--- config.mk ---
export PLATFORM = ihp-sg13g2
export DESIGN_NAME = ps2_receiver
export DESIGN_NICKNAME = d
export VERILOG_FILES = /design/src/rtl/ps2_receiver.sv
export SDC_FILE = /design/constraint.sdc
export NUM_CORES = 1
export LEC_CHECK = 0
export ABC_AREA = 1
export BUFFER_PORTS_ARGS = -buffer_cell sg13g2_buf_2
export CAP_MARGIN = 15
export CORE_UTILIZATION = 45
export CTS_CLUSTER_DIAMETER = 100
export DETAILED_ROUTE_END_ITERATION = 8
export GPL_TIMING_DRIVEN = 0
export SLEW_MARGIN = 20
export SYNTH_ARGS = -nofsm -noshare
export SYNTH_HDL_FRONTEND = slang
export SYNTH_SLANG_ARGS = --single-unit
--- constraint.sdc ---
create_clock -name clk -period 2.75 [get_ports clk]
set_clock_uncertainty 0.05 [all_clocks]
set_input_delay 0.1375 -clock clk [delete_from_list [all_inputs] [get_ports clk]]
set_output_delay 0.1375 -clock clk [all_outputs]
set_load 0.05 [all_outputs]
--- src/rtl/ps2_receiver.sv ---
// PS/2 device-to-host frame receiver: synchronises the raw pins, deframes 11-bit
// frames, strips E0/F0 prefixes and emits make/break/error strobes.
module ps2_receiver #(
    parameter int TIMEOUT_CYCLES = 50000
) (
    input  logic       clk,
    input  logic       reset,
    input  logic       ps2_clk,
    input  logic       ps2_data,
    output logic [7:0] scan_code,
    output logic       extended,
    output logic       key_pressed,
    output logic       key_released,
    output logic       frame_err
);

    typedef enum logic [1:0] {
        S_IDLE,
        S_DATA,
        S_PARITY,
        S_STOP
    } state_t;

    localparam logic [31:0] TMO_LAST = 32'(TIMEOUT_CYCLES - 1);

    logic       clk_s1_q, clk_s2_q, clk_hist_q;
    logic       dat_s1_q, dat_s2_q;
    state_t     state_q, state_d;
    logic [2:0] bit_cnt_q, bit_cnt_d;
    logic [7:0] shift_q, shift_d;
    logic       parity_q, parity_d;
    logic [31:0] tmo_cnt_q, tmo_cnt_d;
    logic       ext_q, ext_d;
    logic       brk_q, brk_d;
    logic [7:0] scan_q, scan_d;
    logic       extended_q, extended_d;
    logic       kp_q, kp_d;
    logic       kr_q, kr_d;
    logic       fe_q, fe_d;

    logic fall;
    logic din;

    assign fall = clk_hist_q & ~clk_s2_q;
    assign din  = dat_s2_q;

    // Pin synchronisers idle high so reset never looks like a falling edge.
    always_ff @(posedge clk or posedge reset) begin
        if (reset) begin
            clk_s1_q   <= 1'b1;
            clk_s2_q   <= 1'b1;
            clk_hist_q <= 1'b1;
            dat_s1_q   <= 1'b1;
            dat_s2_q   <= 1'b1;
        end else begin
            clk_s1_q   <= ps2_clk;
            clk_s2_q   <= clk_s1_q;
            clk_hist_q <= clk_s2_q;
            dat_s1_q   <= ps2_data;
            dat_s2_q   <= dat_s1_q;
        end
    end

    always_ff @(posedge clk or posedge reset) begin
        if (reset) begin
            state_q    <= S_IDLE;
            bit_cnt_q  <= 3'd0;
            shift_q    <= 8'h00;
            parity_q   <= 1'b0;
            tmo_cnt_q  <= 32'd0;
            ext_q      <= 1'b0;
            brk_q      <= 1'b0;
            scan_q     <= 8'h00;
            extended_q <= 1'b0;
            kp_q       <= 1'b0;
            kr_q       <= 1'b0;
            fe_q       <= 1'b0;
        end else begin
            state_q    <= state_d;
            bit_cnt_q  <= bit_cnt_d;
            shift_q    <= shift_d;
            parity_q   <= parity_d;
            tmo_cnt_q  <= tmo_cnt_d;
            ext_q      <= ext_d;
            brk_q      <= brk_d;
            scan_q     <= scan_d;
            extended_q <= extended_d;
            kp_q       <= kp_d;
            kr_q       <= kr_d;
            fe_q       <= fe_d;
        end
    end

    always_comb begin
        state_d    = state_q;
        bit_cnt_d  = bit_cnt_q;
        shift_d    = shift_q;
        parity_d   = parity_q;
        tmo_cnt_d  = tmo_cnt_q + 32'd1;
        ext_d      = ext_q;
        brk_d      = brk_q;
        scan_d     = scan_q;
        extended_d = extended_q;
        kp_d       = 1'b0;
        kr_d       = 1'b0;
        fe_d       = 1'b0;

        case (state_q)
            S_IDLE: begin
                tmo_cnt_d = 32'd0;
                if (fall && !din) begin
                    state_d   = S_DATA;
                    bit_cnt_d = 3'd0;
                end
            end
            S_DATA: begin
                if (fall) begin
                    shift_d   = {din, shift_q[7:1]};
                    bit_cnt_d = bit_cnt_q + 3'd1;
                    if (bit_cnt_q == 3'd7) begin
                        state_d = S_PARITY;
                    end
                end
            end
            S_PARITY: begin
                if (fall) begin
                    parity_d = din;
                    state_d  = S_STOP;
                end
            end
            S_STOP: begin
                if (fall) begin
                    state_d = S_IDLE;
                    if (din && ((^shift_q) ^ parity_q)) begin
                        if (shift_q == 8'hE0) begin
                            ext_d = 1'b1;
                        end else if (shift_q == 8'hF0) begin
                            brk_d = 1'b1;
                        end else begin
                            if (!brk_q) begin
                                scan_d     = shift_q;
                                extended_d = ext_q;
                                kp_d       = 1'b1;
                            end else begin
                                kr_d = 1'b1;
                            end
                            ext_d = 1'b0;
                            brk_d = 1'b0;
                        end
                    end else begin
                        fe_d  = 1'b1;
                        ext_d = 1'b0;
                        brk_d = 1'b0;
                    end
                end
            end
            default: state_d = S_IDLE;
        endcase

        // A falling edge always wins over an expiring timeout.
        if (fall) begin
            tmo_cnt_d = 32'd0;
        end else if (state_q != S_IDLE && tmo_cnt_q == TMO_LAST) begin
            state_d   = S_IDLE;
            tmo_cnt_d = 32'd0;
            fe_d      = 1'b1;
            ext_d     = 1'b0;
            brk_d     = 1'b0;
        end
    end

    assign scan_code    = scan_q;
    assign extended     = extended_q;
    assign key_pressed  = kp_q;
    assign key_released = kr_q;
    assign frame_err    = fe_q;

endmodule

After elaboration in Yosys (flattened, before gate mapping)
Cells that the tools add are included.
- $add $sub $neg: 2
- multipliers: 0
- div/mod/pow operators: 0
- magnitude comparators: 0
- equal/unequal tests: 9
- shift-type cells: 0
- muxes and demuxes: 45
- bitwise gates (word level): 6
- reductions and logical operators: 12
- operators with widths (cell ; number):
    $mux W32 ; 3
    $add A32 B1 Y32 const B ; 1
    $eq A32 B16 Y1 const B ; 1
    $mux W1 ; 31
    $eq A8 B8 Y1 const B ; 2
    $mux W2 ; 7
    $pmux W2 S4 ; 1
    $reduce_xor A8 Y1 ; 1
    $mux W3 ; 2
    $pmux W3 S2 ; 1
    $reduce_and A6 Y1 ; 1
    $eq A2 B2 Y1 const B ; 2
    $ne A2 B2 Y1 const B ; 2
    $not A1 Y1 ; 4
    $reduce_and A2 Y1 ; 2
    $reduce_bool A2 Y1 ; 2
    $add A3 B1 Y3 const B ; 1
    $eq A3 B3 Y1 const B ; 1
    $logic_and A1 B1 Y1 ; 3
    $reduce_and A3 Y1 ; 1
    $eq A2 B1 Y1 const B ; 1
    $logic_not A2 Y1 ; 1
    $and A1 B1 Y1 ; 1
    $logic_not A1 Y1 ; 1
    $xor A1 B1 Y1 ; 1
- bits in registers: 65
- bits in latches: 0
- RAM bits: 0
- memory bits (read-only): 0
- input bits: 4
- memories kept: 0

Longest topological paths before layout
Gate-level depths: netlist of run 1.
- depth after elaboration: 8
- gate-level depth with buffers: 15
- mapped depth without buffers: 15

Worst setup path before layout of run 1
OpenSTA, ideal clock, no wires.
- kind: register to register
- start point: register tmo_cnt_q[0]
- end point: register tmo_cnt_q[31]
- library setup time: 120 ps
- data arrival time: 2071 ps
- path slack: 509 ps
- cell stages (with the launch flop): 16
- buffers on the path: 0
- clock period less this slack: 2241 ps
- path through: dfrbpq_1 -> nand2_2 -> nor3_2 -> nand4_1 -> nor3_2 -> nand4_1 -> nor3_2 -> nand4_1 -> nor3_2 -> nand3_1 -> nor3_2 -> nand3_1 -> nor3_2 -> nand2_2 -> nand2b_2 -> nor2b_2
- word-level cells in the longest chain between the ends: 4
- elaborated cells between the ends (all ways): 6
- those cells by class: add/sub: 1; eq/ne: 1; mux: 3; reduce/logical: 1
- ends and longest elaborated chain (what ; line ; RTL):
    start, declared ; 32 ; logic [31:0] tmo_cnt_q, tmo_cnt_d;
    start signal, assigned ; 83 ; tmo_cnt_q <= tmo_cnt_d;
    $add A32 B1 Y32 / $eq A32 B16 Y1 (equally long branches) ; 99, 163 ;
    $mux W32 / $logic_and A1 B1 Y1 (equally long branches) ; 108, 163 ;
    $mux W32 * ; 163 ; end else if (state_q != S_IDLE && tmo_cnt_q == TMO_LAST) begin
    $mux W32 * ; 161 ; if (fall) begin
    named net tmo_cnt_d[31] ; 32 ;
The timed path passes the listed nets; every way through them passes the cells marked *.
A chain may end at the register's enable or synchronous reset.

Final worst setup path of run 1
Same ends and word-level chain as after synthesis.

==> impl_metrics.json, run 1 <==
{
  "synth_area_leaders": "dfrbpq_1 (61%), nor2_1 (8.9%), nor3_1 (5.5%)",
  "p_int_mw": 2.17,
  "synth_xor_area_share_pct": 2.22,
  "wire_per_inst_um": 20.7,
  "outcome": "complete, but fails checks",
  "drt_wl_total_um": 8190,
  "ys_ff_latch": 65,
  "ant_nets": 0,
  "vias": 2262,
  "area_growth_pct": 17.0,
  "finalSetupViolCount": 0,
  "die-height_um": 143,
  "synth_nets": 316,
  "grt_max_degree": 17,
  "path_cells": "nand2_2 > nor3_2 > nand4_1 > nor3_2 > nand4_1 > nor3_2 > nand4_1 > nor3_2 > nand3_1 > nor3_2 > nand3_1 > nor3_2 > nand2_2 > nand2b_2 > nor2b_2",
  "crit_path_end_kind": "register",
  "firstDrtPassIters": 4,
  "pwr-share-clk_pct": 25.4,
  "power.density_nw_per_um2": 466,
  "netlist.area_leader.share_pct": 60.8,
  "setup-tns-final_ns": 0,
  "cap_violations": 0,
  "grt.overflow.total": 0,
  "fanout_violations": 1,
  "slew_headroom_pct": 85.7,
  "cp_slowest_cell": "dfrbpq_2",
  "cpPeakStageDelay_ns": 0.20,
  "power_frac_seq_pct": 56.6,
  "io_pins": 16,
  "clock-sinks": 65,
  "layout.nets": 386,
  "swShare_pct": 23.9,
  "cp.arrival_ns": 2.70,
  "die_x_um": 143,
  "start_util_pct": 46.0,
  "drc": 0,
  "insertion_delay_ns": 0.33,
  "grt.total_usage_pct": 5.95,
  "muxShareOfSynthArea_pct": 0.693,
  "ys_warn_count": 1,
  "syn_area_sq_um": 5240,
  "avgSynthCellArea_sq_um": 16.8,
  "ir_drop_mv": 5.34,
  "drive_gt1_share_pct": 10.9,
  "cts_buffer_depth": 2,
  "viasPerCell": 5.73,
  "cts_made_buffers": 17,
  "crit_top_cell": "nor3_2",
  "grt_first_pass_wirelength_um": 13400,
  "grt_pass1_vias": 2275,
  "reg2reg_depth": 15,
  "totalPowerFinal_mw": 2.86,
  "crit_fanout": 4,
  "place.gp.congestion": 0.445,
  "drt_iter0_markers": 88,
  "cts_tree": "done",
  "timing.fmax_mhz": 393,
  "hold_path.class": "register to register",
  "layout_common_cells": "nor2_1 (64), dfrbpq_1 (64), inv_1 (63)",
  "dp_hpwl_um": 5750,
  "crit_family": "simple AND/OR/NAND/NOR gates",
  "path_buf_inv": 0,
  "rows": 28,
  "rsz0062_at_grt": "yes",
  "taps": 0,
  "violations": "fanout limit",
  "p_leak_nw": 360,
  "die_area_sq_um": 20400,
  "synth_simple_gate_area_share_pct": 26.0,
  "fin_crit_sh_pct": 92.5,
  "synth_top_area_cell": "dfrbpq_1",
  "antenna_found_initial": 0,
  "crit_path_start_kind": "register",
  "h-tree-depth": 4,
  "whs_path_depth": 0,
  "path_class": "register to register",
  "fill_cells": 627,
  "power_switching_mw": 0.683,
  "drv_slew": 0,
  "synth_compound_gate_area_share_pct": 4.71,
  "clk_pin_slew_ns": 0.03,
  "syn_inst": 312,
  "synth_comb_area_leader": "simple AND/OR/NAND/NOR gates",
  "worst-path-stages": 15,
  "hold_violations": 0,
  "core_sq_um": 11400,
  "fin_crit_ns": 2.54,
  "tightestPinTransition_ns": 0.358,
  "yosysSeqAreaShare_pct": 60.8,
  "cts_root_buf": "buf_4",
  "antennaDiodeCount": 0,
  "cp.required_ns": 2.91,
  "synth_cell_types": 23,
  "combPwrFrac_pct": 18.0,
  "port_buffers": 15
}
[state kept, by name, summed over array words and instances (netlist names), 2 cells and up]
name       flops
bit_cnt_q      3
tmo_cnt_q     32
state_q        2
scan_code      8
shift_q        8
[cells in the mapped netlist, drive strengths merged]
library cell	number
dfrbpq	65
nor2	64
inv	48
nor3	38
nand2	23
a21oi	14
o21ai	12
nand3	8
nand4	8
nor4	6
nor2b	5
xnor2	5
buf	4
xor2	3
and2	2
mux2	2
or2	2
a22oi	1
and3	1
nand2b	1
[worst paths after layout]
kind                                              from                      end  slack, ns
worst min register to register      dat_s1_q$_DFF_PP1_       dat_s2_q$_DFF_PP1_       0.14
max in group asynchronous                        reset  tmo_cnt_q[31]$_DFF_PP0_       2.01
worst min-delay path                dat_s1_q$_DFF_PP1_       dat_s2_q$_DFF_PP1_       0.14
worst max register to register  tmo_cnt_q[0]$_DFF_PP0_  tmo_cnt_q[31]$_DFF_PP0_       0.21
worst max-delay path            tmo_cnt_q[0]$_DFF_PP0_  tmo_cnt_q[31]$_DFF_PP0_       0.21
min in group asynchronous                        reset  tmo_cnt_q[23]$_DFF_PP0_       0.29
[power groups by stage]
stage / clock (mW) / combinational [mW] / sequential, mW
6_report: 0.726 / 0.514 / 1.62
5_1_grt: 0.783 / 0.571 / 1.64
4_1_cts: 0.743 / 0.515 / 1.62
3_5_place_dp: 0 / 0.506 / 1.63
3_3_place_gp: 0 / 0.487 / 1.63
2_1_floorplan: 0 / 0.290 / 1.70
[metal layers]
| layer | vias up | routed length (um) | global-route usage [%] |
|---|---|---|---|
| Metal5 | - | 0 | 0 |
| Metal4 | 0 | 214 | 0.114 |
| Metal3 | 37 | 3590 | 9.31 |
| Metal2 | 1000 | 4390 | 15.0 |
| Metal1 | 1225 | - | - |
[through the flow]
step | worst slack [ns] | std cells | hold slack [ns] | util (%) | area, sq um
detailed placement | 0.0258 | 343 | 0.135 | 48.2 | 5490
finish | 0.207 | 395 | 0.144 | 53.9 | 6130
floorplan | 0.509 | 312 | 0.134 | - | 5240
global placement | 0.0708 | 327 | 0.134 | 47.2 | 5370
global route | -0.0207 | 395 | 0.149 | 53.9 | 6130
CTS | 0.0349 | 379 | 0.144 | 52.8 | 6010
[cell families after synthesis]
family / count (synthesis)
AND/OR/NAND/NOR: 158
flip-flops: 65
buffers and inverters: 52
AO/OA/AOI/OAI: 27
XOR/XNOR: 8
multiplexers: 2
[what timing repair did]
item | 4_1_cts | 5_1_grt
hold endpoints to repair | 2 | 0
resized for setup | 0 | 1
hold buffers | 2 | 0
setup buffers | 2 | 16
pin swaps | 2 | 12
endpoints found under the setup margin | 1 | 7
[layout make-up]
class / count / area [sq um] / share of cell area [%]
buffer: 4 / 29.0 / 0.474
sequential: 65 / 3190 / 52.0
clock buffer: 17 / 392 / 6.39
multi-input combinational: 195 / 1760 / 28.8
clock inverter: 15 / 81.6 / 1.33
inverter: 48 / 261 / 4.26
timing repair buffer: 51 / 415 / 6.78
(Power assumes the default switching activity.)
==> run 2: changes to the inputs <==
--- a/config.mk
+++ b/config.mk
@@ -12,7 +12,9 @@
 export CTS_CLUSTER_DIAMETER = 100
 export DETAILED_ROUTE_END_ITERATION = 8
 export GPL_TIMING_DRIVEN = 0
+export REMOVE_ABC_BUFFERS = 1
 export SLEW_MARGIN = 20
 export SYNTH_ARGS = -nofsm -noshare
 export SYNTH_HDL_FRONTEND = slang
 export SYNTH_SLANG_ARGS = --single-unit
+export TNS_END_PERCENT = 20
==> constraint.sdc (replaced) <==
create_clock -name clk -period 2.75 [get_ports clk]
set_clock_uncertainty 0.05 [all_clocks]
set_input_delay 0.275 -clock clk [delete_from_list [all_inputs] [get_ports clk]]
set_output_delay 0.275 -clock clk [all_outputs]
set_load 0.05 [all_outputs]
==> impl_metrics.json, run 2 (synthesis gave the netlist of run 1 again) <==
{
  "outcome": "complete, but fails checks",
  "violations": "fanout limit",
  "die-height_um": 143,
  "grt_pass1_vias": 2207,
  "hold_path.class": "register to register",
  "firstDrtPassIters": 4,
  "rr_endpoint": "tmo_cnt_q[31]$_DFF_PP0_",
  "crit_start": "tmo_cnt_q[0]$_DFF_PP0_",
  "area_growth_pct": 17.9,
  "antenna_found_initial": 0,
  "h-tree-depth": 4,
  "crit_path_end_kind": "register",
  "insertion_delay_ns": 0.33,
  "path_cells": "nand2_2 > nor3_2 > nand4_1 > nor3_2 > nand4_1 > nor3_2 > nand4_1 > buf_2 > nor3_2 > nand3_1 > nor3_2 > nand3_1 > nor3_2 > nand2_2 > nand2b_2 > nor2b_2",
  "worst-path-stages": 16,
  "min_from": "dat_s1_q$_DFF_PP1_",
  "cts_buffer_depth": 2,
  "rrSetupSlack_ns": 0.10,
  "io_pins": 16,
  "cts_root_buf": "buf_4",
  "cap_violations": 0,
  "clock-sinks": 65,
  "tightestPinTransition_ns": 0.322,
  "viasPerCell": 5.48,
  "dp_hpwl_um": 5670,
  "place.gp.congestion": 0.451,
  "p_leak_nw": 354,
  "crit_fanout": 4,
  "largest_reg_flops": 32,
  "reg2reg_from": "tmo_cnt_q[0]$_DFF_PP0_",
  "largest_register": "tmo_cnt_q",
  "rsz0062_at_grt": "yes",
  "fanout_violations": 1,
  "power.density_nw_per_um2": 465,
  "start_util_pct": 46.0,
  "hold_slack_ns": 0.139,
  "grt_max_degree": 17,
  "place_area_sq_um": 5490,
  "vias": 2197,
  "drt_wl_total_um": 8120,
  "multi_input_area_sq_um": 1760,
  "timing.fmax_mhz": 378,
  "holdPathEnd": "dat_s2_q$_DFF_PP1_",
  "drt_iter0_markers": 105,
  "drive_gt1_share_pct": 11.2,
  "drv_slew": 0,
  "fin_crit_ns": 2.65,
  "grt.total_usage_pct": 5.79,
  "wire_per_inst_um": 20.2,
  "fin_util_pct": 54.3,
  "port_buffers": 15,
  "finalSetupViolCount": 0,
  "crit_family": "simple AND/OR/NAND/NOR gates",
  "cp.arrival_ns": 2.81,
  "drc": 0,
  "gr-usage-metal3_pct": 9.26,
  "grt.overflow.total": 0,
  "grt_util_metal4_pct": 0,
  "rows": 28,
  "whs_path_depth": 0,
  "core_sq_um": 11400,
  "cts_tree": "done",
  "path_buf_inv": 1,
  "fin_crit_sh_pct": 96.3,
  "die_x_um": 143,
  "postLayoutCellArea_sq_um": 6180,
  "crit_path_start_kind": "register",
  "busiest_layer": "Metal2",
  "hold_violations": 0,
  "taps": 0,
  "crit_top_cell": "nor3_2",
  "slew_headroom_pct": 87.1,
  "grtUsagemetal2_pct": 14.5,
  "cp_slowest_cell": "nand4_1",
  "cp.required_ns": 2.92,
  "fill_cells": 633,
  "regArea_sq_um": 3190,
  "die_area_sq_um": 20400,
  "setup-tns-final_ns": 0,
  "cts_made_buffers": 17,
  "antennaDiodeCount": 0,
  "cpPeakStageDelay_ns": 0.21,
  "final_common_cell": "nor2_1",
  "grt_first_pass_wirelength_um": 13100,
  "ir_drop_mv": 5.71,
  "path_class": "register to register",
  "layout_common_cells": "nor2_1 (64), inv_1 (63), dfrbpq_1 (63)",
  "ant_nets": 0,
  "layout.nets": 392,
  "reg2reg_depth": 16,
  "clk_pin_slew_ns": 0.04
}
==> run 2: stage by stage <==
stage          total power [mW]  setup slack [ns]  std cells
2_1_floorplan              1.99             0.509        308
3_3_place_gp               2.10             0.110        323
3_5_place_dp               2.14            0.0398        343
4_1_cts                    2.88            0.0331        377
5_1_grt                    3.01            -0.190        401
6_report                   2.87             0.102        401
==> run 2: final cells by class <==
type / instances / share of cell area, %
repair buffers: 61 / 7.93
multi-input cells: 195 / 28.6
flip-flops and latches: 65 / 51.6
inverters: 48 / 4.23
clock buffers: 17 / 6.35
clock inverters: 15 / 1.32
==> run 2: worst register-to-register path: stages (launching register included) <==
cell and delay [ns]:
dfrbpq_2 0.19, nand2_2 0.07, nor3_2 0.14, nand4_1 0.20, nor3_2 0.17, nand4_1 0.21, nor3_2 0.14, nand4_1 0.14
buf_2 0.12, nor3_2 0.15, nand3_1 0.18, nor3_2 0.15, nand3_1 0.19, nor3_2 0.21, nand2_2 0.10, nand2b_2 0.03
nor2b_2 0.09
==> run 2: what timing repair did <==
item,in CTS,in global routing
resized for setup,0,2
setup endpoints to repair,0,6
hold endpoints to repair,2,0
setup buffers,0,24
hold buffers,2,0
==> run 2: worst max path at each step <==
stage / endpoint / slack (ns)
after floorplan: tmo_cnt_q[31]$_DFF_PP0_ / 0.51
after global placement: tmo_cnt_q[31]$_DFF_PP0_ / 0.11
after detailed placement: tmo_cnt_q[31]$_DFF_PP0_ / 0.04
after CTS: tmo_cnt_q[31]$_DFF_PP0_ / 0.03
after global routing: tmo_cnt_q[31]$_DFF_PP0_ / -0.19
final: tmo_cnt_q[31]$_DFF_PP0_ / 0.10
==> run 2: metal layers <==
layer   wire length [um]  share of wire (%)  vias to the layer above
Metal1                 -                  -                     1234
Metal2              4440                 55                      937
Metal3              3580                 44                       26
Metal4                91                1.1                        0
Metal5                 0                  0                        -
==> run 2: power by group <==
group | internal [mW] | total [mW] | switching [mW]
combinational | 0.190 | 0.517 | 0.328
clock | 0.454 | 0.739 | 0.284
sequential | 1.53 | 1.62 | 0.0860
==> run 3: changes to the inputs <==
--- a/config.mk
+++ b/config.mk
@@ -11,7 +11,6 @@
 export CORE_UTILIZATION = 45
 export CTS_CLUSTER_DIAMETER = 100
 export DETAILED_ROUTE_END_ITERATION = 8
-export GPL_TIMING_DRIVEN = 0
 export REMOVE_ABC_BUFFERS = 1
 export SLEW_MARGIN = 20
 export SYNTH_ARGS = -nofsm -noshare
==> impl_metrics.json, run 3 (synthesis gave the netlist of run 1 again) <==
{
  "power.density_nw_per_um2": 468,
  "antenna_found_initial": 0,
  "core_sq_um": 11400,
  "grt.overflow.total": 0,
  "cts_root_buf": "buf_4",
  "place_area_sq_um": 5470,
  "whs_path_depth": 0,
  "dp_hpwl_um": 5380,
  "drv_slew": 0,
  "stdcell_count": 392,
  "power_switching_mw": 0.687,
  "reg2reg_from": "tmo_cnt_q[0]$_DFF_PP0_",
  "slew_headroom_pct": 86.4,
  "metal2Wirelength_um": 3890,
  "rr_endpoint": "tmo_cnt_q[31]$_DFF_PP0_",
  "crit_fanout": 4,
  "grt.total_usage_pct": 5.60,
  "grt_max_degree": 17,
  "rrSetupSlack_ns": 0.18,
  "layout.nets": 383,
  "p_leak_nw": 365,
  "wl_metal3_um": 3600,
  "layout_common_cells": "nor2_1 (64), inv_1 (63), dfrbpq_1 (63)",
  "power_frac_seq_pct": 56.5,
  "antennaDiodeCount": 0,
  "fin_util_pct": 53.7,
  "setup-tns-final_ns": 0,
  "die_x_um": 143,
  "crit_start": "tmo_cnt_q[0]$_DFF_PP0_",
  "area_growth_pct": 16.6,
  "drt_iter0_markers": 100,
  "cp.arrival_ns": 2.73,
  "tightestPinTransition_ns": 0.340,
  "grt_util_metal4_pct": 0,
  "largest_reg_flops": 32,
  "h-tree-depth": 4,
  "fin_crit_sh_pct": 93.3,
  "min_from": "dat_s1_q$_DFF_PP1_",
  "fin_crit_ns": 2.57,
  "drt_wl_total_um": 7580,
  "cp.required_ns": 2.91,
  "place.gp.congestion": 0.451,
  "swShare_pct": 24.0,
  "dpl.cell_count": 340,
  "largest_register": "tmo_cnt_q",
  "hold_violations": 0,
  "cap_violations": 0,
  "taps": 0,
  "p_int_mw": 2.17,
  "cts_tree": "done",
  "firstDrtPassIters": 4,
  "crit_path_start_kind": "register",
  "wl_metal4_um": 92,
  "ir_drop_mv": 5.11,
  "drive_gt1_share_pct": 11.2,
  "crit_path_end_kind": "register",
  "viasPerCell": 5.71,
  "clk_pin_slew_ns": 0.03,
  "finalSetupViolCount": 0,
  "clock-sinks": 65,
  "cts_made_buffers": 17,
  "cts_buffer_depth": 2,
  "grt_pass1_vias": 2273,
  "timing.fmax_mhz": 390,
  "reg2reg_depth": 15,
  "wire_per_inst_um": 19.3,
  "drc": 0,
  "pwr-share-clk_pct": 25.7,
  "holdPathEnd": "dat_s2_q$_DFF_PP1_",
  "violations": "fanout limit",
  "combPwrFrac_pct": 17.8,
  "ant_nets": 0,
  "final_common_cell": "nor2_1",
  "hold_path.class": "register to register",
  "vias": 2239,
  "gr-usage-metal3_pct": 9.33,
  "die_area_sq_um": 20400,
  "busiest_layer": "Metal2",
  "start_util_pct": 46.0,
  "insertion_delay_ns": 0.34,
  "io_pins": 16,
  "grtUsagemetal2_pct": 13.5,
  "postLayoutCellArea_sq_um": 6110,
  "die-height_um": 143,
  "path_class": "register to register",
  "rows": 28,
  "totalPowerFinal_mw": 2.86,
  "fanout_violations": 1,
  "outcome": "complete, but fails checks",
  "grt_first_pass_wirelength_um": 12800,
  "port_buffers": 15
}
-- run 3: cell types whose count changed in the layout (fill, tap and decap cells not counted) --
cell	change
buf_1	-8
buf_2	-1
-- run 3: cell type report --
type,instances,area (sq um)
sequential,65,3190
timing repair buffer,52,423
clock inverter,15,81.6
inverter,48,261
clock buffer,17,392
multi-input combinational,195,1760
fill,606,5270
-- run 3: how the worst max path moves through the flow --
stage,slack (ns),endpoint
after floorplan,0.51,tmo_cnt_q[31]$_DFF_PP0_
after global placement,0.28,tmo_cnt_q[31]$_DFF_PP0_
after detailed placement,0.15,tmo_cnt_q[31]$_DFF_PP0_
after CTS,0.10,tmo_cnt_q[31]$_DFF_PP0_
after global routing,-0.01,tmo_cnt_q[31]$_DFF_PP0_
final,0.18,tmo_cnt_q[31]$_DFF_PP0_
-- run 3: timing repair --
action                                 in CTS  in global routing
resized for setup                           0                  2
hold buffers                                2                  0
endpoints found under the hold margin       2                  0
setup endpoints to repair                   0                  5
setup buffers                               0                 18
-- run 3: power groups by stage --
stage / Combinational, mW / Sequential, mW / Clock, mW
after detailed placement: 0.502 / 1.63 / 0
final: 0.508 / 1.61 / 0.735
after CTS: 0.508 / 1.61 / 0.747
after floorplan: 0.284 / 1.70 / 0
after global routing: 0.564 / 1.63 / 0.791
after global placement: 0.494 / 1.62 / 0
-- run 3: stage by stage --
| stage | hold slack [ns] | worst slack [ns] |
|---|---|---|
| floorplan | 0.134 | 0.509 |
| global placement | 0.134 | 0.284 |
| detailed placement | 0.134 | 0.154 |
| CTS | 0.144 | 0.103 |
| global route | 0.148 | -0.0112 |
| finish | 0.144 | 0.185 |
-- run 3: metal layers --
| metal | share of wire, % | vias up |
|---|---|---|
| Metal5 | 0 | - |
| Metal2 | 51 | 1001 |
| Metal1 | - | 1211 |
| Metal4 | 1.2 | 0 |
| Metal3 | 48 | 27 |
-- run 3: worst max-delay path: stages, from the launching register on --
cell	delay (ns)
dfrbpq_2	0.20
nand2_2	0.07
nor3_2	0.13
nand4_1	0.21
nor3_2	0.16
nand4_1	0.23
nor3_2	0.17
nand4_1	0.21
nor3_2	0.18
nand3_1	0.16
nor3_2	0.13
nand3_1	0.15
nor3_2	0.19
nand2_2	0.10
nand2b_2	0.03
nor2b_2	0.09
